This design was run with a modified .lib file in place of the original IHP SG13G2 PDK's. Gate delays, capacitances and power were changed (see the excerpt below), so these are not the results of the original IHP SG13G2. The PDK's .lef, .gds and wire RC files are unchanged.

$ cat config.mk
export PLATFORM = ihp-sg13g2
export DESIGN_NAME = instr_fetch_unit
export DESIGN_NICKNAME = d
export VERILOG_FILES = /design/src/rtl/ifu_pkg.sv /design/src/rtl/ifu_pc_calc.sv /design/src/rtl/instr_fetch_unit.sv
export SDC_FILE = /design/constraint.sdc
export NUM_CORES = 1
export LEC_CHECK = 0
export BUFFER_PORTS_ARGS = -buffer_cell sg13g2_buf_2
export CORE_UTILIZATION = 50
export DETAILED_ROUTE_END_ITERATION = 10
export GPL_TIMING_DRIVEN = 0
export LIB_FILES = /design/modified/sg13g2_stdcell_typ_1p20V_25C.lib
export PLACE_DENSITY = 0.76
export SKIP_CTS_REPAIR_TIMING = 1
export SYNTH_ARGS = -nofsm -noshare
export SYNTH_HDL_FRONTEND = slang
export SYNTH_SLANG_ARGS = --single-unit
$ cat constraint.sdc
create_clock -name clk -period 1.9 [get_ports clk]
set_clock_uncertainty 0.05 [all_clocks]
set_input_delay 0.095 -clock clk [delete_from_list [all_inputs] [get_ports clk]]
set_output_delay 0.095 -clock clk [all_outputs]
set_load 0.005 [all_outputs]
$ cat src/rtl/ifu_pkg.sv
// Shared types and constants for the instruction fetch unit: FSM state codes,
// MIPS opcode values, instruction field bit positions and the PC step.
package ifu_pkg;

  typedef logic [1:0] state_t;

  localparam state_t IDLE   = 2'd0;
  localparam state_t FETCH  = 2'd1;
  localparam state_t DECODE = 2'd2;
  localparam state_t EXEC   = 2'd3;

  localparam logic [5:0] OP_RTYPE = 6'h00;
  localparam logic [5:0] OP_LW    = 6'h23;
  localparam logic [5:0] OP_SW    = 6'h2B;
  localparam logic [5:0] OP_BEQ   = 6'h04;

  localparam int OPCODE_HI = 31;
  localparam int OPCODE_LO = 26;
  localparam int RS_HI     = 25;
  localparam int RS_LO     = 21;
  localparam int RT_HI     = 20;
  localparam int RT_LO     = 16;
  localparam int RD_HI     = 15;
  localparam int RD_LO     = 11;
  localparam int FUNCT_HI  = 5;
  localparam int FUNCT_LO  = 0;
  localparam int IMM_HI    = 15;
  localparam int IMM_LO    = 0;

  localparam logic [31:0] PC_STEP = 32'd4;

  // Word-aligned branch offset: sign-extended immediate shifted left by two.
  function automatic logic [31:0] branch_offset(input logic [15:0] imm);
    return {{14{imm[15]}}, imm, 2'b00};
  endfunction

endpackage

$ cat src/rtl/ifu_pc_calc.sv
// Combinational next-PC: PC + 4, plus the word-aligned beq offset when taken.
// All arithmetic wraps modulo 2^32.
module ifu_pc_calc
  import ifu_pkg::*;
(
  input  logic [31:0] pc,
  input  logic [15:0] imm,
  input  logic        take,
  output logic [31:0] next_pc
);

  logic [31:0] offset_s;

  // Select the branch offset and form the sequential or branch target.
  always_comb begin
    offset_s = 32'd0;
    if (take) begin
      offset_s = branch_offset(imm);
    end else begin
      offset_s = 32'd0;
    end
    next_pc = pc + PC_STEP + offset_s;
  end

endmodule

$ cat src/rtl/instr_fetch_unit.sv
// Instruction fetch unit: PC, imem req/valid handshake, IR, beq resolution.
// Define IFU_TIMEOUT_EN to add the FETCH timeout counter and sticky fetch_err_o.
module instr_fetch_unit
  import ifu_pkg::*;
#(
  parameter logic [31:0] RESET_PC = 32'h0000_0000
`ifdef IFU_TIMEOUT_EN
  ,
  parameter int TIMEOUT_CYCLES = 16
`endif
) (
  input  logic        clk,
  input  logic        rst_n,
  output logic        imem_req,
  output logic [31:0] imem_addr,
  input  logic [31:0] imem_rdata,
  input  logic        imem_valid,
  input  logic        stall_i,
  input  logic        branch_i,
  input  logic        zero_i,
  output logic [31:0] pc_o,
  output logic [5:0]  opcode_o,
  output logic [4:0]  rs_o,
  output logic [4:0]  rt_o,
  output logic [4:0]  rd_o,
  output logic [5:0]  funct_o,
  output logic [15:0] imm_o,
  output logic        instr_valid_o,
  output logic        fetch_err_o
);

  state_t      state_r;
  state_t      state_next_s;
  logic [31:0] pc_r;
  logic [31:0] ir_r;
  logic [31:0] next_pc_s;
  logic        captured_r;
  logic        capture_s;
  logic        take_s;
  logic        req_r;
  logic        valid_r;

  // A word taken during a stalled FETCH is held; later strobes in that FETCH are ignored.
  assign capture_s = (state_r == FETCH) && imem_valid && !captured_r;
  assign take_s    = branch_i & zero_i;

  ifu_pc_calc u_pc_calc (
    .pc      (pc_r),
    .imm     (ir_r[IMM_HI:IMM_LO]),
    .take    (take_s),
    .next_pc (next_pc_s)
  );

  // Next-state selection; a stall freezes the current state.
  always_comb begin
    state_next_s = state_r;
    if (stall_i) begin
      state_next_s = state_r;
    end else begin
      case (state_r)
        IDLE:    state_next_s = FETCH;
        FETCH: begin
          if (imem_valid || captured_r) begin
            state_next_s = DECODE;
          end else begin
            state_next_s = FETCH;
          end
        end
        DECODE:  state_next_s = EXEC;
        EXEC:    state_next_s = FETCH;
        default: state_next_s = IDLE;
      endcase
    end
  end

  // State, PC, IR and the registered handshake/valid outputs.
  always_ff @(posedge clk or negedge rst_n) begin
    if (!rst_n) begin
      state_r    <= IDLE;
      pc_r       <= RESET_PC;
      ir_r       <= 32'd0;
      captured_r <= 1'b0;
      req_r      <= 1'b0;
      valid_r    <= 1'b0;
    end else begin
      state_r <= state_next_s;
      req_r   <= (state_next_s == FETCH);
      valid_r <= (state_next_s == DECODE);
      if (capture_s) begin
        ir_r <= imem_rdata;
      end
      if (state_r == FETCH && stall_i) begin
        captured_r <= captured_r | imem_valid;
      end else begin
        captured_r <= 1'b0;
      end
      if (state_r == EXEC && !stall_i) begin
        pc_r <= next_pc_s;
      end
    end
  end

`ifdef IFU_TIMEOUT_EN
  localparam int CNT_W = $clog2(TIMEOUT_CYCLES) + 1;

  logic [CNT_W-1:0] wait_cnt_r;
  logic             err_r;

  // Count unanswered FETCH cycles; on expiry flag the error and keep requesting.
  always_ff @(posedge clk or negedge rst_n) begin
    if (!rst_n) begin
      wait_cnt_r <= {CNT_W{1'b0}};
      err_r      <= 1'b0;
    end else if (state_r != FETCH) begin
      wait_cnt_r <= {CNT_W{1'b0}};
    end else if (stall_i || imem_valid || captured_r) begin
      wait_cnt_r <= wait_cnt_r;
    end else if (wait_cnt_r == CNT_W'(TIMEOUT_CYCLES - 1)) begin
      wait_cnt_r <= {CNT_W{1'b0}};
      err_r      <= 1'b1;
    end else begin
      wait_cnt_r <= wait_cnt_r + {{(CNT_W-1){1'b0}}, 1'b1};
    end
  end

  assign fetch_err_o = err_r;
`else
  assign fetch_err_o = 1'b0;
`endif

  assign imem_req      = req_r;
  assign imem_addr     = pc_r;
  assign pc_o          = pc_r;
  assign instr_valid_o = valid_r;
  assign opcode_o      = ir_r[OPCODE_HI:OPCODE_LO];
  assign rs_o          = ir_r[RS_HI:RS_LO];
  assign rt_o          = ir_r[RT_HI:RT_LO];
  assign rd_o          = ir_r[RD_HI:RD_LO];
  assign funct_o       = ir_r[FUNCT_HI:FUNCT_LO];
  assign imm_o         = ir_r[IMM_HI:IMM_LO];

endmodule
$ cat ihp-sg13g2_excerpts/config.mk
# Excerpt of ihp-sg13g2/config.mk
# The design's config.mk overrides what is set with ?=.
export DONT_USE_CELLS += \
sg13g2_lgcp_1 \
sg13g2_sighold \
sg13g2_slgcp_1 \
sg13g2_dfrbp_2
export MIN_ROUTING_LAYER    ?= Metal2
export MAX_ROUTING_LAYER    ?= Metal5
$ cat ihp-sg13g2_excerpts/tech.lef
# Excerpt of ihp-sg13g2/lef/sg13g2_tech.lef
LAYER Metal2
  TYPE ROUTING ;
  DIRECTION VERTICAL ;
  PITCH 0.48 ;
  WIDTH 0.20 ;
END Metal2
LAYER Metal3
  TYPE ROUTING ;
  DIRECTION HORIZONTAL ;
  PITCH 0.42 ;
  WIDTH 0.20 ;
END Metal3
LAYER Metal4
  TYPE ROUTING ;
  DIRECTION VERTICAL ;
  PITCH 0.48 ;
  WIDTH 0.20 ;
END Metal4
LAYER Metal5
  TYPE ROUTING ;
  DIRECTION HORIZONTAL ;
  PITCH 0.42 ;
  WIDTH 0.20 ;
END Metal5
# Excerpt of ihp-sg13g2/lef/sg13g2_stdcell.lef
SITE CoreSite
  CLASS CORE ;
  SIZE 0.48 BY 3.78 ;
END CoreSite
$ cat ihp-sg13g2_excerpts/setRC.tcl
# Excerpt of ihp-sg13g2/setRC.tcl
# kohm/um and pF/um, for estimates until the routed wires are extracted.
set_layer_rc -layer Metal2 -resistance 2.53519E-03 -capacitance 1.69121E-04
set_layer_rc -layer Metal3 -resistance 1.54329E-03 -capacitance 1.82832E-04
set_layer_rc -layer Metal4 -resistance 6.31424E-04 -capacitance 1.66454E-04
set_layer_rc -layer Metal5 -resistance 6.84051E-04 -capacitance 8.57431E-05
set_wire_rc -signal -resistance 2.07259E-03 -capacitance 1.73072E-04
set_wire_rc -clock -resistance 2.48603E-03 -capacitance 1.44812E-04
$ cat ihp-sg13g2_excerpts/modified/cells.lib
/* modified .lib: these are not the original PDK's values */
/* Excerpt of the modified library that the flow read. Cells: for some kinds of gate, the type with
   the most total area after synthesis of run 1. It also covers part of the worst setup path after
   synthesis of run 1. Delay tables are given for some arcs of that path, cut to the rows and
   columns near its slews and loads. Of an arc's conditions, only those that set its delay on the
   path are kept. The other tables are samples, cut to their first index points. Everything else is
   left out. */
/* /design/modified/sg13g2_stdcell_typ_1p20V_25C.lib (modified) */
library (sg13g2_stdcell_typ_1p20V_25C) {
  delay_model : table_lookup;
  capacitive_load_unit (1,pf);
  leakage_power_unit : "1pW";
  time_unit : "1ns";
  voltage_unit : "1V";
  nom_voltage : 1.2;
  power_lut_template (POWER_7x7ds1) {
    variable_1 : input_transition_time;
    variable_2 : total_output_net_capacitance;
  }
  lu_table_template (TIMING_DELAY_7x7ds1) {
    variable_1 : input_net_transition;
    variable_2 : total_output_net_capacitance;
  }
  power_lut_template (passive_POWER_7x1ds1) {
    variable_1 : input_transition_time;
  }
  cell (sg13g2_a21oi_1) {
    area : 9.072;
    cell_leakage_power : 152.254;
    pin (Y) {
      direction : "output";
      function : "!((A1*A2)+B1)";
    }
    pin (A1) {
      direction : "input";
      capacitance : 0.00358656;
      rise_capacitance : 0.00355324;
      fall_capacitance : 0.00361988;
    }
    pin (A2) {
      direction : "input";
      capacitance : 0.00362889;
      rise_capacitance : 0.00368403;
      fall_capacitance : 0.00357376;
    }
    pin (B1) {
      direction : "input";
      capacitance : 0.00342517;
      rise_capacitance : 0.00350907;
      fall_capacitance : 0.00334127;
    }
  }
  cell (sg13g2_a221oi_1) {
    area : 14.5152;
    pin (Y) {
      direction : "output";
      function : "!((A1*A2)+(B1*B2)+C1)";
      timing () {
        related_pin : "B1";
        timing_sense : negative_unate;
        timing_type : combinational;
        when : "(A1 * !A2 * B2 * !C1)";
        cell_rise (TIMING_DELAY_7x7ds1) {
          index_1 ("0.0186, 0.0966");
          index_2 ("0.001, 0.0234");
          values ( \
            "0.0648962, 0.201438", \
            "0.0830314, 0.221646" \
          );
        }
      }
    }
    pin (A1) {
      direction : "input";
      capacitance : 0.00353019;
      rise_capacitance : 0.00350009;
      fall_capacitance : 0.0035603;
    }
    pin (A2) {
      direction : "input";
      capacitance : 0.00357294;
      rise_capacitance : 0.0036304;
      fall_capacitance : 0.00351549;
    }
    pin (B1) {
      direction : "input";
      capacitance : 0.00348019;
      rise_capacitance : 0.00347029;
      fall_capacitance : 0.00349009;
    }
    pin (B2) {
      direction : "input";
      capacitance : 0.0035945;
      rise_capacitance : 0.00367145;
      fall_capacitance : 0.00351757;
    }
    pin (C1) {
      direction : "input";
      capacitance : 0.00339852;
      rise_capacitance : 0.00349071;
      fall_capacitance : 0.00330633;
    }
  }
  cell (sg13g2_and2_1) {
    area : 9.072;
    cell_leakage_power : 228.433;
    pin (X) {
      direction : "output";
      function : "(A*B)";
      timing () {
        related_pin : "A";
        timing_sense : positive_unate;
        timing_type : combinational;
        cell_rise (TIMING_DELAY_7x7ds1) {
          index_1 ("0.0186, 0.0966");
          index_2 ("0.001, 0.0234");
          values ( \
            "0.0490601, 0.0999607", \
            "0.0728805, 0.124501" \
          );
        }
      }
    }
    pin (A) {
      direction : "input";
      capacitance : 0.00294937;
      rise_capacitance : 0.00295147;
      fall_capacitance : 0.00294726;
    }
    pin (B) {
      direction : "input";
      capacitance : 0.0029419;
      rise_capacitance : 0.00300382;
      fall_capacitance : 0.00287998;
    }
  }
  cell (sg13g2_buf_1) {
    area : 7.2576;
    cell_leakage_power : 119.142;
    pin (X) {
      direction : "output";
      function : "A";
      timing () {
        related_pin : "A";
        timing_sense : positive_unate;
        timing_type : combinational;
        cell_rise (TIMING_DELAY_7x7ds1) {
          index_1 ("0.0186, 0.0966");
          index_2 ("0.001, 0.0234, 0.039");
          values ( \
            "0.0387667, 0.0899457, 0.123935", \
            "0.06472, 0.116398, 0.150443" \
          );
        }
      }
    }
    pin (A) {
      direction : "input";
      capacitance : 0.0026708;
      rise_capacitance : 0.00270542;
      fall_capacitance : 0.00263618;
    }
  }
  cell (sg13g2_dfrbpq_1) {
    area : 48.9888;
    cell_leakage_power : 403.308;
    pin (Q) {
      direction : "output";
      function : "IQ";
      timing () {
        related_pin : "CLK";
        timing_sense : non_unate;
        timing_type : rising_edge;
        cell_rise (TIMING_DELAY_7x7ds1) {
          index_1 ("0.0186, 0.0966");
          index_2 ("0.001, 0.0234, 0.039, 0.0648");
          values ( \
            "0.132865, 0.188323, 0.225141, 0.286231", \
            "0.164801, 0.220747, 0.257664, 0.318449" \
          );
        }
      }
    }
    pin (CLK) {
      direction : "input";
      capacitance : 0.00312974;
      rise_capacitance : 0.00335537;
      fall_capacitance : 0.0028665;
      internal_power () {
        rise_power (passive_POWER_7x1ds1) {
          index_1 ("0.0186, 0.0966, 0.174");
          values ( \
            "0.0119305, 0.0115133, 0.0115419" \
          );
        }
      }
    }
    pin (D) {
      direction : "input";
      capacitance : 0.00160417;
      rise_capacitance : 0.00159277;
      fall_capacitance : 0.00161558;
    }
    pin (RESET_B) {
      direction : "input";
      capacitance : 0.00574793;
      rise_capacitance : 0.00575915;
      fall_capacitance : 0.00573857;
    }
    ff (IQ,IQN) {
      clear : "RESET_B'";
      clocked_on : "CLK";
      next_state : "D";
    }
  }
  cell (sg13g2_inv_1) {
    area : 5.4432;
    cell_leakage_power : 93.8748;
    pin (Y) {
      direction : "output";
      function : "!(A)";
      timing () {
        related_pin : "A";
        timing_sense : negative_unate;
        timing_type : combinational;
        cell_rise (TIMING_DELAY_7x7ds1) {
          index_1 ("0.0186, 0.0966");
          index_2 ("0.001, 0.0234");
          values ( \
            "0.0205647, 0.0848969", \
            "0.0398334, 0.127379" \
          );
        }
      }
    }
    pin (A) {
      direction : "input";
      capacitance : 0.0029248;
      rise_capacitance : 0.00297758;
      fall_capacitance : 0.00287202;
    }
  }
  cell (sg13g2_mux2_1) {
    area : 18.144;
    cell_leakage_power : 256.193;
    pin (X) {
      direction : "output";
      function : "(!S*A0)+(S*A1)";
      timing () {
        related_pin : "A0";
        timing_sense : positive_unate;
        timing_type : combinational;
        cell_rise (TIMING_DELAY_7x7ds1) {
          index_1 ("0.0186, 0.0966, 0.174");
          index_2 ("0.001, 0.0234, 0.039");
          values ( \
            "0.0660981, 0.125182, 0.16232", \
            "0.0958103, 0.155173, 0.192392", \
            "0.116029, 0.176139, 0.213477" \
          );
        }
      }
      internal_power () {
        related_pin : "S";
        rise_power (POWER_7x7ds1) {
          index_1 ("0.0186, 0.0966, 0.174");
          index_2 ("0.001, 0.0234");
          values ( \
            "0.0125259, 0.0130512", \
            "0.0123999, 0.0128985", \
            "0.0123568, 0.0127577" \
          );
        }
      }
    }
    pin (A0) {
      direction : "input";
      capacitance : 0.00269713;
      rise_capacitance : 0.00273832;
      fall_capacitance : 0.00265594;
    }
    pin (A1) {
      direction : "input";
      capacitance : 0.00279807;
      rise_capacitance : 0.00283909;
      fall_capacitance : 0.00275705;
    }
    pin (S) {
      direction : "input";
      capacitance : 0.0048988;
      rise_capacitance : 0.00494369;
      fall_capacitance : 0.00485391;
    }
  }
  cell (sg13g2_nand2_1) {
    area : 7.2576;
    cell_leakage_power : 95.8698;
    pin (Y) {
      direction : "output";
      function : "!(A*B)";
    }
    pin (A) {
      direction : "input";
      capacitance : 0.00265506;
      rise_capacitance : 0.00269343;
      fall_capacitance : 0.00261668;
    }
    pin (B) {
      direction : "input";
      capacitance : 0.00273987;
      rise_capacitance : 0.00284835;
      fall_capacitance : 0.00263138;
    }
  }
  cell (sg13g2_nand4_1) {
    area : 10.8864;
    pin (Y) {
      direction : "output";
      function : "!(A*B*C*D)";
      timing () {
        related_pin : "A";
        timing_sense : negative_unate;
        timing_type : combinational;
        cell_rise (TIMING_DELAY_7x7ds1) {
          index_1 ("0.0186, 0.0966");
          index_2 ("0.001, 0.0234");
          values ( \
            "0.021531, 0.0716944", \
            "0.041495, 0.105858" \
          );
        }
      }
    }
    pin (A) {
      direction : "input";
      capacitance : 0.00264135;
      rise_capacitance : 0.00267027;
      fall_capacitance : 0.00261241;
    }
    pin (B) {
      direction : "input";
      capacitance : 0.00276951;
      rise_capacitance : 0.00285842;
      fall_capacitance : 0.00268059;
    }
    pin (C) {
      direction : "input";
      capacitance : 0.00278674;
      rise_capacitance : 0.00288735;
      fall_capacitance : 0.00268614;
    }
    pin (D) {
      direction : "input";
      capacitance : 0.00275939;
      rise_capacitance : 0.00287157;
      fall_capacitance : 0.00264723;
    }
  }
  cell (sg13g2_nor2_1) {
    area : 7.2576;
    cell_leakage_power : 72.9727;
    pin (Y) {
      direction : "output";
      function : "!(A+B)";
      timing () {
        related_pin : "B";
        timing_sense : negative_unate;
        timing_type : combinational;
        cell_fall (TIMING_DELAY_7x7ds1) {
          index_1 ("0.0186, 0.0966, 0.174");
          index_2 ("0.001, 0.0234");
          values ( \
            "0.0195254, 0.0656291", \
            "0.0384449, 0.106605", \
            "0.0485438, 0.1372" \
          );
        }
      }
    }
    pin (A) {
      direction : "input";
      capacitance : 0.00367922;
      rise_capacitance : 0.00364474;
      fall_capacitance : 0.00371371;
    }
    pin (B) {
      direction : "input";
      capacitance : 0.00353206;
      rise_capacitance : 0.00362125;
      fall_capacitance : 0.00344286;
    }
  }
  cell (sg13g2_o21ai_1) {
    area : 9.072;
    cell_leakage_power : 184.894;
    pin (Y) {
      direction : "output";
      function : "!((A1+A2)*B1)";
      timing () {
        related_pin : "A1";
        timing_sense : negative_unate;
        timing_type : combinational;
        cell_rise (TIMING_DELAY_7x7ds1) {
          index_1 ("0.0186, 0.0966");
          index_2 ("0.001, 0.0234, 0.039");
          values ( \
            "0.0454522, 0.152066, 0.225069", \
            "0.0648368, 0.174102, 0.247297" \
          );
        }
      }
    }
    pin (A1) {
      direction : "input";
      capacitance : 0.00431558;
      rise_capacitance : 0.00443415;
      fall_capacitance : 0.00419702;
    }
    pin (A2) {
      direction : "input";
      capacitance : 0.00427597;
      rise_capacitance : 0.00451525;
      fall_capacitance : 0.00403668;
    }
    pin (B1) {
      direction : "input";
      capacitance : 0.00410833;
      rise_capacitance : 0.00422351;
      fall_capacitance : 0.00399314;
    }
  }
  cell (sg13g2_or2_1) {
    area : 9.072;
    cell_leakage_power : 126.385;
    pin (X) {
      direction : "output";
      function : "(A+B)";
    }
    pin (A) {
      direction : "input";
      capacitance : 0.00306125;
      rise_capacitance : 0.00304953;
      fall_capacitance : 0.00307296;
    }
    pin (B) {
      direction : "input";
      capacitance : 0.00284843;
      rise_capacitance : 0.00291271;
      fall_capacitance : 0.00278413;
    }
  }
  cell (sg13g2_or4_1) {
    area : 14.5152;
    pin (X) {
      direction : "output";
      function : "(A+B+C+D)";
      timing () {
        related_pin : "C";
        timing_sense : positive_unate;
        timing_type : combinational;
        cell_fall (TIMING_DELAY_7x7ds1) {
          index_1 ("0.0186, 0.0966");
          index_2 ("0.001, 0.0234");
          values ( \
            "0.141302, 0.214945", \
            "0.163085, 0.237272" \
          );
        }
      }
    }
    pin (A) {
      direction : "input";
      capacitance : 0.00320893;
      rise_capacitance : 0.00322526;
      fall_capacitance : 0.0031926;
    }
    pin (B) {
      direction : "input";
      capacitance : 0.00309647;
      rise_capacitance : 0.00313999;
      fall_capacitance : 0.00305295;
    }
    pin (C) {
      direction : "input";
      capacitance : 0.00305584;
      rise_capacitance : 0.00311906;
      fall_capacitance : 0.00299264;
    }
    pin (D) {
      direction : "input";
      capacitance : 0.00295404;
      rise_capacitance : 0.00308335;
      fall_capacitance : 0.00282473;
    }
  }
  cell (sg13g2_tielo) {
    area : 7.2576;
    cell_leakage_power : 45.1214;
    pin (L_LO) {
      direction : "output";
      function : "0";
    }
  }
  cell (sg13g2_xnor2_1) {
    area : 14.5152;
    cell_leakage_power : 327.209;
    pin (Y) {
      direction : "output";
      function : "!(A^B)";
      timing () {
        related_pin : "B";
        timing_sense : positive_unate;
        timing_type : combinational;
        when : "A";
        cell_rise (TIMING_DELAY_7x7ds1) {
          index_1 ("0.0186, 0.0966");
          index_2 ("0.001, 0.0234");
          values ( \
            "0.0728369, 0.144339", \
            "0.107354, 0.180468" \
          );
        }
      }
      internal_power () {
        related_pin : "B";
        rise_power (POWER_7x7ds1) {
          index_1 ("0.0186, 0.0966, 0.174");
          index_2 ("0.001, 0.0234");
          values ( \
            "0.00620463, 0.00617885", \
            "0.00594163, 0.00606459", \
            "0.00594598, 0.00607547" \
          );
        }
      }
    }
    pin (A) {
      direction : "input";
      capacitance : 0.0069148;
      rise_capacitance : 0.00695563;
      fall_capacitance : 0.00687398;
    }
    pin (B) {
      direction : "input";
      capacitance : 0.00625862;
      rise_capacitance : 0.00628482;
      fall_capacitance : 0.00623242;
    }
  }
}
# results with the modified .lib
== The excerpt's cells in the synthesized netlist of run 1 ==
{| class="wikitable"
|+ Instances and area
! cell !! number !! area of all instances (um2)
|-
| dfrbpq_1 || 67 || 3282.2
|-
| mux2_1 || 39 || 707.6
|-
| xnor2_1 || 45 || 653.2
|-
| buf_1 || 79 || 573.4
|-
| o21ai_1 || 47 || 426.4
|-
| nor2_1 || 57 || 413.7
|-
| nand2_1 || 52 || 377.4
|-
| a21oi_1 || 38 || 344.7
|-
| and2_1 || 20 || 181.4
|-
| a221oi_1 || 12 || 174.2
|-
| inv_1 || 19 || 103.4
|-
| nand4_1 || 7 || 76.2
|-
| or2_1 || 7 || 63.5
|-
| or4_1 || 4 || 58.1
|-
| tielo || 1 || 7.3
|-
| types not in the excerpt (20) || 161 || 1766.9
|-
| total || 655 || 9209.6
|}

== Worst setup path after synthesis of run 1, arc by arc ==
No wires, ideal clock.

* Path type: flip-flop to flip-flop
* Launch clock arrival: 0.0000 ns

{| class="wikitable"
|+ Arcs
! cell !! arc !! edges !! input slew (ns) !! fanout !! load capacitance (pF) !! cell delay (ns) !! arrival at the output (ns)
|-
| dfrbpq_1 || CLK -> Q || rise -> rise || 0.0000 || 7 || 0.0302 || 0.1967 || 0.1967
|-
| or2_1 || B -> X || rise -> rise || 0.1109 || 3 || 0.0110 || 0.1020 || 0.2987
|-
| nor2_1 || B -> Y || rise -> fall || 0.0481 || 2 || 0.0072 || 0.0418 || 0.3405
|-
| a221oi_1 || B2 -> Y || fall -> rise || 0.0422 || 4 || 0.0143 || 0.1595 || 0.5000
|-
| a221oi_1 || A1 -> Y || rise -> fall || 0.1666 || 3 || 0.0098 || 0.1063 || 0.6064
|-
| or4_1 || C -> X || fall -> fall || 0.0856 || 2 || 0.0062 || 0.1772 || 0.7836
|-
| a221oi_1 || B1 -> Y || fall -> rise || 0.0445 || 4 || 0.0218 || 0.1985 || 0.9821
|-
| a21oi_2 || A2 -> Y || rise -> fall || 0.2291 || 9 || 0.0318 || 0.1248 || 1.1069
|-
| or4_1 || B -> X || fall -> fall || 0.0892 || 1 || 0.0026 || 0.1799 || 1.2868
|-
| nand4_1 || A -> Y || fall -> rise || 0.0348 || 1 || 0.0063 || 0.0382 || 1.3250
|-
| xnor2_1 || B -> Y || rise -> rise || 0.0412 || 1 || 0.0016 || 0.0848 || 1.4097
|}

* Arrival: 1.4097 ns
* Data required time: 1.7409 ns
* Slack: 0.3312 ns

# results with the modified .lib
==> results of run 1 <==
-- Yosys cell counts (all sizes together) --
library cell / number
a21o: 12
a21oi: 40
a221oi: 12
a22oi: 9
and2: 21
and3: 3
and4: 1
buf: 93
dfrbpq: 67
inv: 19
mux2: 39
nand2: 53
nand2b: 21
nand3: 19
nand3b: 5
nand4: 7
nor2: 58
nor2b: 8
nor3: 27
nor4: 12
o21ai: 47
or2: 7
or3: 5
or4: 4
tielo: 1
xnor2: 45
xor2: 20
-- through the flow --
stage / hold WS (ps) / worst slack (ps)
final: 89.2 / 72.7
after global routing: 77.9 / 3.83
after CTS: -113 / -81.8
after detailed placement: 172 / -151
after global placement: 170 / 82.1
after floorplan: 120 / 331
-- state kept, by name, summed over array words and instances, names as in the netlist --
| name | cells |
|---|---|
| imem_addr | 30 |
| captured_r | 1 |
| instr_valid_o | 1 |
| imem_req | 1 |
| ir_r | 32 |
| state_r | 2 |
-- layout make-up --
cell class | instances | area share (%)
Buffer | 93 | 6.11
Inverter | 19 | 0.873
Tie cell | 5 | 0.301
Sequential cell | 67 | 27.2
Multi-Input combinational cell | 475 | 42.3
Timing Repair Buffer | 235 | 19.0
Clock buffer | 30 | 4.23
-- layer usage --
metal	wire (um)	up-vias	global-route usage, %
Metal1	-	2766	-
Metal5	24	-	0
Metal2	12000	2461	26.9
Metal3	9460	297	15.2
Metal4	1700	4	0.609
-- cell families after synthesis --
group,synth area share (%)
XOR/XNOR,10.2
buffers and inverters,9.12
AO/OA/AOI/OAI,13.3
flip-flops,35.6
multiplexers,7.68
AND/OR/NAND/NOR,23.9
other,0.0788
-- power breakdown --
group	internal, mW	switching [mW]
clock network	0.823	0.478
registers	3.01	0.437
logic	2.10	2.16
-- worst register-to-register path, stage by stage (launching register included) --
cell	delay [ps]
dfrbpq_1	160
buf_2	90
buf_2	70
buf_1	140
nand3_1	120
o21ai_1	50
a221oi_1	60
a21o_1	90
or4_1	160
a221oi_1	110
buf_2	90
a21oi_2	60
buf_1	120
o21ai_1	90
nand4_1	140
xnor2_1	130
-- cell usage in the layout, fill, tap and decap left out, types with 11 or more instances in the layout --
master         synthesis  final
buf_2                  9    172
buf_1                 79    130
dfrbpq_1              67     67
nor2_1                57     57
nand2_1               52     50
o21ai_1               47     47
xnor2_1               45     45
mux2_1                39     39
a21oi_1               38     37
dlygate4sd3_1          0     34
nor3_1                27     27
nand2b_1              21     21
and2_1                20     20
xor2_1                20     20
nand3_1               19     19
inv_1                 19     18
buf_8                  1     17
a21o_1                12     12
a221oi_1              12     12
nor4_1                11     11
-- worst max path at each step --
stage                  startpoint            end  slack, ps  cells after the start
floorplan            imem_addr[2]  imem_addr[28]        330                     10
global placement     imem_addr[2]  imem_addr[28]         80                     10
detailed placement         zero_i  imem_addr[28]       -150                     14
CTS                  imem_addr[9]  imem_addr[28]        -80                     13
global route        imem_addr[11]  imem_addr[28]          4                     15
finish              imem_addr[11]  imem_addr[28]         70                     15
==> insert_results.sql, run 1 <==
INSERT INTO impl_metrics (metric_group, metric, value, unit) VALUES
('outcome', 'status', 'finished with violations', ''),
('outcome', 'failing_checks', 'max-fanout violations', ''),
('critical_path', 'path_common_cell', 'buf_2', ''),
('yosys', 'flip_flop_and_latch_count_after_synthesis', '67', ''),
('critical_path', 'cp_slowest_cell', 'dfrbpq_1', ''),
('critical_path', 'worstReg2RegStart', 'imem_addr[11]', ''),
('routing', 'num_vias', '5528', ''),
('critical_path', 'cpPeakStageDelay', '160', 'ps'),
('finish', 'area_of_the_multi_input_gates', '0.00509', 'mm^2'),
('routing', 'drt-wirelength-per-cell', '25.0', 'um'),
('floorplanning', 'floorplan.die.height', '171', 'um'),
('critical_path', 'reg2reg_depth', '15', ''),
('placed_design', 'dpl_wire_length', '17600', 'um'),
('placed_design', 'post-place-cells', '851', ''),
('grt', 'grt_antenna_before_repair', '0', ''),
('yosys', 'synthDominantCellAreaShare', '35.6', '%'),
('power_and_ir_drop', 'p_leak', '406', 'nW'),
('floorplanning', 'die_x', '171', 'um'),
('finish', 'antennaDiodeCount', '0', ''),
('timing', 'grt_setup_unrepaired', 'false', ''),
('yosys', 'synth.top_cells.by_area', 'dfrbpq_1, mux2_1, xnor2_1', ''),
('finish', 'layout-area-overhead-vs-synth', '30.8', '%'),
('critical_path', 'critPathKind', 'register to register', ''),
('placed_design', 'io_buffer_count', '142', ''),
('yosys', 'netlist_area', '0.00921', 'mm^2'),
('routing', 'detail_route.wirelength', '23100', 'um'),
('timing', 'finalSetupTns', '0', 'ps'),
('timing', 'slew-limit-headroom', '89.7', '%'),
('grt', 'global_route.usage.total', '10.3', '%'),
('timing', 'timing.final.crit_share', '96.2', '%'),
('floorplanning', 'nWellTaps', '0', ''),
('floorplanning', 'floorplan.io_pins', '148', ''),
('critical_path', 'startpoint_type', 'register', ''),
('timing', 'fanout_violations', '1', ''),
('grt', 'grt_overflow_total', '0', ''),
('floorplanning', 'core_region_area', '0.0179', 'mm^2'),
('clocking', 'tritoncts_num_sinks', '67', ''),
('clocking', 'cts-htree-levels', '4', ''),
('critical_path', 'crit_family', 'buffers and inverters', ''),
('critical_path', 'worstPathCellList', 'buf_2 > buf_2 > buf_1 > nand3_1 > o21ai_1 > a221oi_1 > a21o_1 > or4_1 > a221oi_1 > buf_2 > a21oi_2 > buf_1 > o21ai_1 > nand4_1 > xnor2_1', ''),
('critical_path', 'critPathArrivalTime', '1940', 'ps'),
('placed_design', 'placed_area', '0.0109', 'mm^2'),
('timing', 'finalSetupViolCount', '0', ''),
('finish', 'final_instance_count_excl_fillers', '924', ''),
('critical_path', 'reg2reg_slack', '70', 'ps'),
('yosys', 'netlist.top_cell.by_area', 'dfrbpq_1', ''),
('routing', 'drt_pre_antenna_iters', '5', ''),
('placed_design', 'globalplace.congestion', '0.547', ''),
('critical_path', 'worst_path_max_fanout', '8', ''),
('floorplanning', 'effective_utilization_at_floorplan', '51.4', '%'),
('clocking', 'clkLatencyLatePin', '270', 'ps'),
('finish', 'post_route_cells_drive_above_1_share', '22.1', '%'),
('timing', 'worst_slew_pin_slew', '258', 'ps'),
('clocking', 'tritoncts', 'built', ''),
('critical_path', 'worstReg2RegEnd', 'imem_addr[28]', ''),
('timing', 'final_hold_fails', '0', ''),
('timing', 'final_period_minus_worst_setup_slack', '1830', 'ps'),
('worst_hold_path', 'timing.hold.worst.class', 'input port to register', ''),
('grt', 'first_global_vias', '5298', ''),
('timing', 'timing_max_transition_violations_final', '0', ''),
('finish', 'fin_area', '0.0120', 'mm^2'),
('routing', 'antenna_left', '0', ''),
('power_and_ir_drop', 'vdd_ir_drop_max', '9.21', 'mV'),
('clocking', 'cts-root-to-sink-buffers', '2', ''),
('critical_path', 'worst_setup_path_end_kind', 'register', ''),
('routing', 'drt_drc_violations_left', '0', ''),
('finish', 'final.fill_count', '907', ''),
('worst_hold_path', 'holdPathStages', '4', ''),
('grt', 'grt_first_pass_wirelength', '35000', 'um'),
('finish', 'finish.utilization', '67.3', '%'),
('timing', 'clock.fmax', '547', 'MHz');
Power figures use the tool's default switching activity.
==> run 2: changes to the inputs <==
Settings changed: BUFFER_PORTS_ARGS -buffer_cell sg13g2_buf_2 to -buffer_cell sg13g2_buf_1, GPL_TIMING_DRIVEN 0 to 1.
# results with the modified .lib
==> run 2 against run 1 <==
  * Largest cell class unchanged
  * Clock power about the same
  * The run still ends with max-fanout violations unresolved
  * Largest power group is now registers
  * Non-clock buffer count decreased by 77
  * Worst hold slack got worse by 41 ps
==> insert_results.sql, run 2 (synthesis gave the netlist of run 1 again) <==
INSERT INTO impl_metrics (metric_group, metric, value, unit) VALUES
('timing', 'finalSetupTns', '0', 'ps'),
('finish', 'final_instance_count_excl_fillers', '847', ''),
('floorplanning', 'core_region_area', '0.0179', 'mm^2'),
('finish', 'most-common-layout-cells', 'buf_1, dfrbpq_1, nor2_1, nand2_1, o21ai_1', ''),
('critical_path', 'worst_path_max_fanout', '8', ''),
('routing', 'drt_pre_antenna_iters', '5', ''),
('routing', 'antenna_left', '0', ''),
('grt', 'global_route.usage.total', '9.50', '%'),
('critical_path', 'timing.critical_path.buf_inv', '3', ''),
('floorplanning', 'design.die.area', '0.0291', 'mm^2'),
('clocking', 'tritoncts_num_sinks', '67', ''),
('timing', 'fanout_violations', '1', ''),
('routing', 'drt-wirelength-per-cell', '25.1', 'um'),
('grt', 'first_global_vias', '4854', ''),
('finish', 'post_route_cells_drive_above_1_share', '5.08', '%'),
('finish', 'finish.utilization', '62.3', '%'),
('power_and_ir_drop', 'vdd_ir_drop_max', '12.8', 'mV'),
('critical_path', 'cpPeakStageDelay', '180', 'ps'),
('power_and_ir_drop', 'sequential_power_share', '42.3', '%'),
('clocking', 'clkTransAtPathRegs', '30', 'ps'),
('power_and_ir_drop', 'share_clk_of_total_power', '15.5', '%'),
('timing', 'slew-limit-headroom', '84.2', '%'),
('timing', 'final_hold_fails', '0', ''),
('routing', 'first_iter_violations', '464', ''),
('critical_path', 'path_common_cell', 'buf_1', ''),
('clocking', 'cts-root-to-sink-buffers', '2', ''),
('routing', 'drt_drc_violations_left', '0', ''),
('routing', 'num_vias', '5131', ''),
('timing', 'finalSetupViolCount', '0', ''),
('finish', 'seqCellArea', '0.00328', 'mm^2'),
('finish', 'largest_register_ff_count', '32', ''),
('finish', 'final.fill_count', '935', ''),
('critical_path', 'required', '2010', 'ps'),
('flow_run', 'timing.max_cap.violations', '0', ''),
('routing', 'via_per_inst', '6.06', ''),
('routing', 'detailroute.wirelength.metal3', '8790', 'um'),
('power_and_ir_drop', 'netSwitchingPower', '2.94', 'mW'),
('finish', 'antennaDiodeCount', '0', ''),
('worst_hold_path', 'timing.hold.worst.class', 'input port to async pin', ''),
('floorplanning', 'floorplan.io_pins', '148', ''),
('critical_path', 'worst_setup_path_end_kind', 'register', ''),
('finish', 'area_of_the_multi_input_gates', '0.00508', 'mm^2'),
('clocking', 'clkLatencyLatePin', '270', 'ps'),
('placed_design', 'io_buffer_count', '142', ''),
('floorplanning', 'floorplan.die.height', '171', 'um'),
('finish', 'layout_commonest_cell', 'buf_1', ''),
('timing', 'clock.fmax', '581', 'MHz'),
('finish', 'fin_area', '0.0112', 'mm^2'),
('critical_path', 'worstPathCellList', 'buf_1 > buf_1 > a22oi_1 > nor4_2 > nor3_1 > a221oi_1 > nor2b_1 > a221oi_1 > a21oi_2 > buf_1 > nand3b_1 > a21oi_1 > xor2_1', ''),
('placed_design', 'dpl_wire_length', '16400', 'um'),
('routing', 'wl_metal4', '1020', 'um'),
('timing', 'final_period_minus_worst_setup_slack', '1720', 'ps'),
('floorplanning', 'die_x', '171', 'um'),
('power_and_ir_drop', 'p_per_area', '753', 'mW/mm^2'),
('critical_path', 'critPathArrivalTime', '1830', 'ps'),
('grt', 'grt_overflow_total', '0', ''),
('timing', 'worst_slew_pin_slew', '397', 'ps'),
('critical_path', 'worstReg2RegStart', 'imem_addr[9]', ''),
('grt', 'grt_antenna_before_repair', '0', ''),
('floorplanning', 'nWellTaps', '0', ''),
('power_and_ir_drop', 'switching_share', '35.0', '%'),
('placed_design', 'placed_area', '0.0101', 'mm^2'),
('outcome', 'status', 'finished with violations', ''),
('timing', 'timing_max_transition_violations_final', '0', ''),
('routing', 'route.layer.metal2.wl', '11400', 'um'),
('clocking', 'cts-root-buf', 'buf_4', ''),
('outcome', 'failing_checks', 'max-fanout violations', ''),
('timing', 'grt_setup_unrepaired', 'false', ''),
('timing', 'timing.final.crit_share', '90.6', '%'),
('grt', 'maximum_number_of_pins_on_one_net_before_global_route_repair', '17', ''),
('power_and_ir_drop', 'combPwrFrac', '42.2', '%'),
('finish', 'layout-area-overhead-vs-synth', '21.1', '%'),
('routing', 'detail_route.wirelength', '21200', 'um'),
('finish', 'nNetsFinal', '874', ''),
('placed_design', 'post-place-cells', '783', ''),
('critical_path', 'cp_slowest_cell', 'dfrbpq_1', ''),
('power_and_ir_drop', 'int_power', '5.46', 'mW'),
('critical_path', 'startpoint_type', 'register', ''),
('finish', 'max_flop_register', 'ir_r', ''),
('clocking', 'tritoncts', 'built', ''),
('grt', 'grt_first_pass_wirelength', '32000', 'um'),
('floorplanning', 'effective_utilization_at_floorplan', '51.4', '%'),
('critical_path', 'crit_family', 'compound AO/OA/AOI/OAI gates', ''),
('floorplanning', 'placement_rows', '35', ''),
('critical_path', 'critical_path.startpoint', 'imem_addr[9]', ''),
('clocking', 'cts_inserted_buffers', '17', ''),
('placed_design', 'globalplace.congestion', '0.566', ''),
('clocking', 'cts-htree-levels', '4', ''),
('critical_path', 'critPathKind', 'register to register', ''),
('power_and_ir_drop', 'p_leak', '431', 'nW');
==> run 2: cell count changes in the layout (fill, tap and decap cells not counted) <==
cell,before,now
buf_2,172,20
buf_1,130,210
buf_4,5,1
nand2_1,50,52
nand2_2,3,1
a21oi_1,37,38
a21oi_2,3,2
buf_8,17,16
inv_1,18,19
inv_2,1,0
==> run 2: path summary, 6_finish.rpt <==
check                                end  slack (ps)  cells after the start
max                        imem_addr[26]         180                     13
min                              ir_r[6]          50                      1
max reg2reg                imem_addr[26]         180                     13
min reg2reg                imem_addr[31]         220                      1
max in group asynchronous  imem_addr[22]        1350                      3
min in group clk              state_r[1]          80                      4
==> run 2: power groups by stage <==
stage	logic, mW	registers [mW]	clock network, mW
after global routing	3.91	3.65	1.39
after floorplan	2.60	3.37	0
final	3.55	3.55	1.30
after CTS	3.49	3.56	1.32
after detailed placement	3.47	3.56	0
after global placement	3.37	3.53	0
==> run 2: routing by layer <==
metal,part of all wire (%),track usage [%]
Metal4,4.8,0.234
Metal2,54,24.7
Metal3,41,14.3
Metal5,0.23,0
==> run 2: per-stage QoR <==
step	setup slack (ps)	hold slack (ps)	power, mW
6_report	179	48.5	8.40
5_1_grt	30.2	38.6	8.95
4_1_cts	194	-111	8.37
3_5_place_dp	129	170	7.03
3_3_place_gp	206	164	6.91
2_1_floorplan	331	120	5.97
==> run 2: area by class of cell <==
class                           count  area share [%]
Clock buffer                       30            4.57
Inverter                           19           0.927
Multi-Input combinational cell    475            45.5
Sequential cell                    67            29.4
Tie cell                            5           0.325
Timing Repair Buffer              251            19.2
==> run 3: changes to the inputs <==
Settings changed: HOLD_SLACK_MARGIN from default to 0.1, SYNTH_HIERARCHICAL from default to 1.
# results with the modified .lib
==> run 3 against run 2 <==
  * The flow still finishes with violations (max-fanout violations)
  * First-iteration DRC count shrank 35%
  * Sequential cell count grew 2
  * Largest power group unchanged
  * Sequential share of layout area grew 1.3 points
  * Worst setup slack lost 18 ps
  * Non-clock buffer count shrank 4
  * Register-to-register slack lost 20 ps
==> insert_results.sql, run 3 <==
INSERT INTO impl_metrics (metric_group, metric, value, unit) VALUES
('floorplanning', 'floorplan.io_pins', '148', ''),
('grt', 'global_route.usage.total', '9.02', '%'),
('yosys', 'ys_seq_area_share', '37.0', '%'),
('yosys', 'mappedNetlistNets', '621', ''),
('yosys', 'netlist_area', '0.00914', 'mm^2'),
('routing', 'via_per_inst', '6.15', ''),
('finish', 'most-common-layout-cells', 'buf_1, mux2_1, dfrbpq_1, xnor2_1', ''),
('clocking', 'cts-htree-levels', '4', ''),
('critical_path', 'timing.critical_path.buf_inv', '0', ''),
('grt', 'grt_overflow_total', '0', ''),
('power_and_ir_drop', 'share_clk_of_total_power', '14.9', '%'),
('grt', 'grt_antenna_before_repair', '0', ''),
('timing', 'slew-limit-headroom', '88.6', '%'),
('floorplanning', 'effective_utilization_at_floorplan', '51.2', '%'),
('placed_design', 'io_buffer_count', '146', ''),
('clocking', 'tritoncts_num_sinks', '69', ''),
('critical_path', 'cp_slowest_cell', 'dfrbpq_1', ''),
('yosys', 'netlist_top_cells_count', 'mux2_1, dfrbpq_1, buf_1', ''),
('yosys', 'yosys.cell_count.top_type', 'mux2_1', ''),
('finish', 'layout_commonest_cell', 'buf_1', ''),
('finish', 'nNetsFinal', '803', ''),
('finish', 'post_route_cells_drive_above_1_share', '5.43', '%'),
('critical_path', 'reg2reg_depth', '10', ''),
('timing', 'worst_slew_pin_slew', '287', 'ps'),
('finish', 'antennaDiodeCount', '0', ''),
('routing', 'first_iter_violations', '300', ''),
('power_and_ir_drop', 'int_power', '5.82', 'mW'),
('power_and_ir_drop', 'netSwitchingPower', '2.75', 'mW'),
('clocking', 'clkLatencyLatePin', '270', 'ps'),
('critical_path', 'worstPathCellList', 'and2_1 > mux2_1 > xnor2_1 > nor2_1 > and3_1 > a21o_2 > a221oi_1 > mux2_1 > xnor2_1 > mux2_1', ''),
('placed_design', 'post-place-cells', '704', ''),
('routing', 'drt_pre_antenna_iters', '5', ''),
('timing', 'grt_setup_unrepaired', 'false', ''),
('critical_path', 'worst_path_max_fanout', '8', ''),
('grt', 'grt_first_pass_wirelength', '30300', 'um'),
('outcome', 'failing_checks', 'max-fanout violations', ''),
('finish', 'area_of_the_multi_input_gates', '0.00487', 'mm^2'),
('grt', 'first_global_vias', '4543', ''),
('critical_path', 'critPathKind', 'register to register', ''),
('timing', 'timing_max_transition_violations_final', '0', ''),
('worst_hold_path', 'holdPathStages', '3', ''),
('placed_design', 'dpl_wire_length', '15100', 'um'),
('finish', 'final.fill_count', '930', ''),
('critical_path', 'crit_family', 'multiplexers', ''),
('floorplanning', 'core_region_area', '0.0178', 'mm^2'),
('finish', 'layout-area-overhead-vs-synth', '20.6', '%'),
('timing', 'final_hold_fails', '0', ''),
('routing', 'antenna_left', '0', ''),
('power_and_ir_drop', 'total_power_after_layout', '8.57', 'mW'),
('outcome', 'status', 'finished with violations', ''),
('placed_design', 'globalplace.congestion', '0.565', ''),
('power_and_ir_drop', 'p_leak', '436', 'nW'),
('floorplanning', 'placement_rows', '35', ''),
('yosys', 'synth.yosys.warnings', '4', ''),
('floorplanning', 'die_x', '170', 'um'),
('routing', 'num_vias', '4757', ''),
('critical_path', 'cpPeakStageDelay', '230', 'ps'),
('power_and_ir_drop', 'sequential_power_share', '42.7', '%'),
('critical_path', 'critPathArrivalTime', '1860', 'ps'),
('critical_path', 'required', '2020', 'ps'),
('floorplanning', 'design.die.area', '0.0290', 'mm^2'),
('timing', 'finalSetupTns', '0', 'ps'),
('yosys', 'synth.top_cells.by_area', 'dfrbpq_1, mux2_1, xnor2_1', ''),
('yosys', 'synth.lib_cells_used.distinct', '35', ''),
('yosys', 'flip_flop_and_latch_count_after_synthesis', '69', ''),
('clocking', 'clkTransAtPathRegs', '30', 'ps'),
('power_and_ir_drop', 'vdd_ir_drop_max', '10.3', 'mV'),
('flow_run', 'timing.max_cap.violations', '0', ''),
('critical_path', 'cp.depth', '10', ''),
('timing', 'clock.fmax', '575', 'MHz'),
('yosys', 'synthesis.instances', '583', ''),
('critical_path', 'reg2reg_slack', '160', 'ps'),
('routing', 'drt-wirelength-per-cell', '26.1', 'um'),
('critical_path', 'startpoint_type', 'register', ''),
('critical_path', 'worst_setup_path_end_kind', 'register', ''),
('floorplanning', 'floorplan.die.height', '170', 'um'),
('timing', 'finalSetupViolCount', '0', ''),
('yosys', 'netlist.top_cell.by_area', 'dfrbpq_1', ''),
('routing', 'detail_route.wirelength', '20200', 'um'),
('yosys', 'synth_top_flop_cell', 'dfrbpq_1', ''),
('power_and_ir_drop', 'switching_share', '32.1', '%'),
('clocking', 'cts-root-buf', 'buf_4', ''),
('timing', 'final_period_minus_worst_setup_slack', '1740', 'ps'),
('routing', 'drt_drc_violations_left', '0', ''),
('clocking', 'cts-root-to-sink-buffers', '2', ''),
('clocking', 'cts_inserted_buffers', '17', ''),
('yosys', 'synthDominantCellAreaShare', '37.0', '%'),
('yosys', 'postSynthAreaPerCell', '15.7', 'um^2'),
('clocking', 'tritoncts', 'built', ''),
('power_and_ir_drop', 'combPwrFrac', '42.3', '%'),
('worst_hold_path', 'timing.hold.worst.class', 'input port to register', ''),
('critical_path', 'path_common_cell', 'mux2_1', ''),
('finish', 'seqCellArea', '0.00338', 'mm^2'),
('finish', 'final_instance_count_excl_fillers', '774', ''),
('timing', 'fanout_violations', '1', ''),
('grt', 'maximum_number_of_pins_on_one_net_before_global_route_repair', '17', ''),
('floorplanning', 'nWellTaps', '0', ''),
('power_and_ir_drop', 'p_per_area', '777', 'mW/mm^2'),
('timing', 'timing.final.crit_share', '91.5', '%');
run 3: cell count changes after synthesis, moves of 7 or more:
cell,previous run,this run
nor2_1,57,32
a21oi_1,38,26
nor3_1,27,11
buf_8,1,8
nand2_1,52,42
buf_1,79,63
o21ai_1,47,35
mux2_1,39,78
run 3: layer usage:
layer   track usage (%)  up-vias  wire length [um]
Metal1                -     2373                 -
Metal2             23.6     2172             10900
Metal3             13.3      205              8330
Metal4            0.346        7               974
Metal5                0        -                14
run 3: metrics by stage:
stage | setup WS, ps | utilization, % | hold WS [ps] | instance area, um^2
CTS | 123 | 57.9 | -87.4 | 10300
global placement | 189 | 55.2 | 198 | 9840
finish | 161 | 61.8 | 204 | 11000
global route | 20.9 | 61.8 | 165 | 11000
detailed placement | 118 | 55.2 | 200 | 9840
floorplan | 318 | - | 104 | 9140
run 3: layout make-up:
type,count,share of cell area (%)
flip-flops and latches,69,30.7
inverters,16,0.806
multi-input cells,413,44.2
clock buffers,28,4.46
repair buffers,247,19.8
tie cells,1,0.0658
run 3: power by group through the flow:
| stage | combinational [mW] | clock, mW | sequential, mW |
|---|---|---|---|
| detailed placement | 3.46 | 0 | 3.68 |
| floorplan | 2.66 | 0 | 3.57 |
| finish | 3.63 | 1.28 | 3.66 |
| global route | 3.97 | 1.37 | 3.75 |
| global placement | 3.36 | 0 | 3.65 |
| CTS | 3.48 | 1.30 | 3.66 |
run 3: worst reg2reg max path, stage by stage (launching register included):
cell	delay, ps
dfrbpq_1	230
and2_1	140
mux2_1	160
xnor2_1	150
nor2_1	70
and3_1	80
a21o_2	120
a221oi_1	220
mux2_1	200
xnor2_1	110
mux2_1	100
run 3: path summary, 6_finish.rpt:
check | endpoint | startpoint
max | imem_addr[22] | imem_addr[9]
max reg2reg | imem_addr[22] | imem_addr[9]
min reg2reg | ir_r[25] | ir_r[25]
min | ir_r[25] | imem_rdata[25]
max in group asynchronous | imem_addr[22] | rst_n
min in group asynchronous | ir_r[3] | rst_n
run 3: cells by family (layout without fill, tap and decap cells):
logic type	after synthesis	after routing	share of synthesized area (%)
other	1	1	0.0794
muxes	80	80	15.9
AOI/OAI and AO/OA	90	90	10.0
DFF	69	69	37.0
xor gates and xnor gates	61	61	9.68
buffers and inverters	100	291	9.68
and+or+nand+nor	182	182	17.7
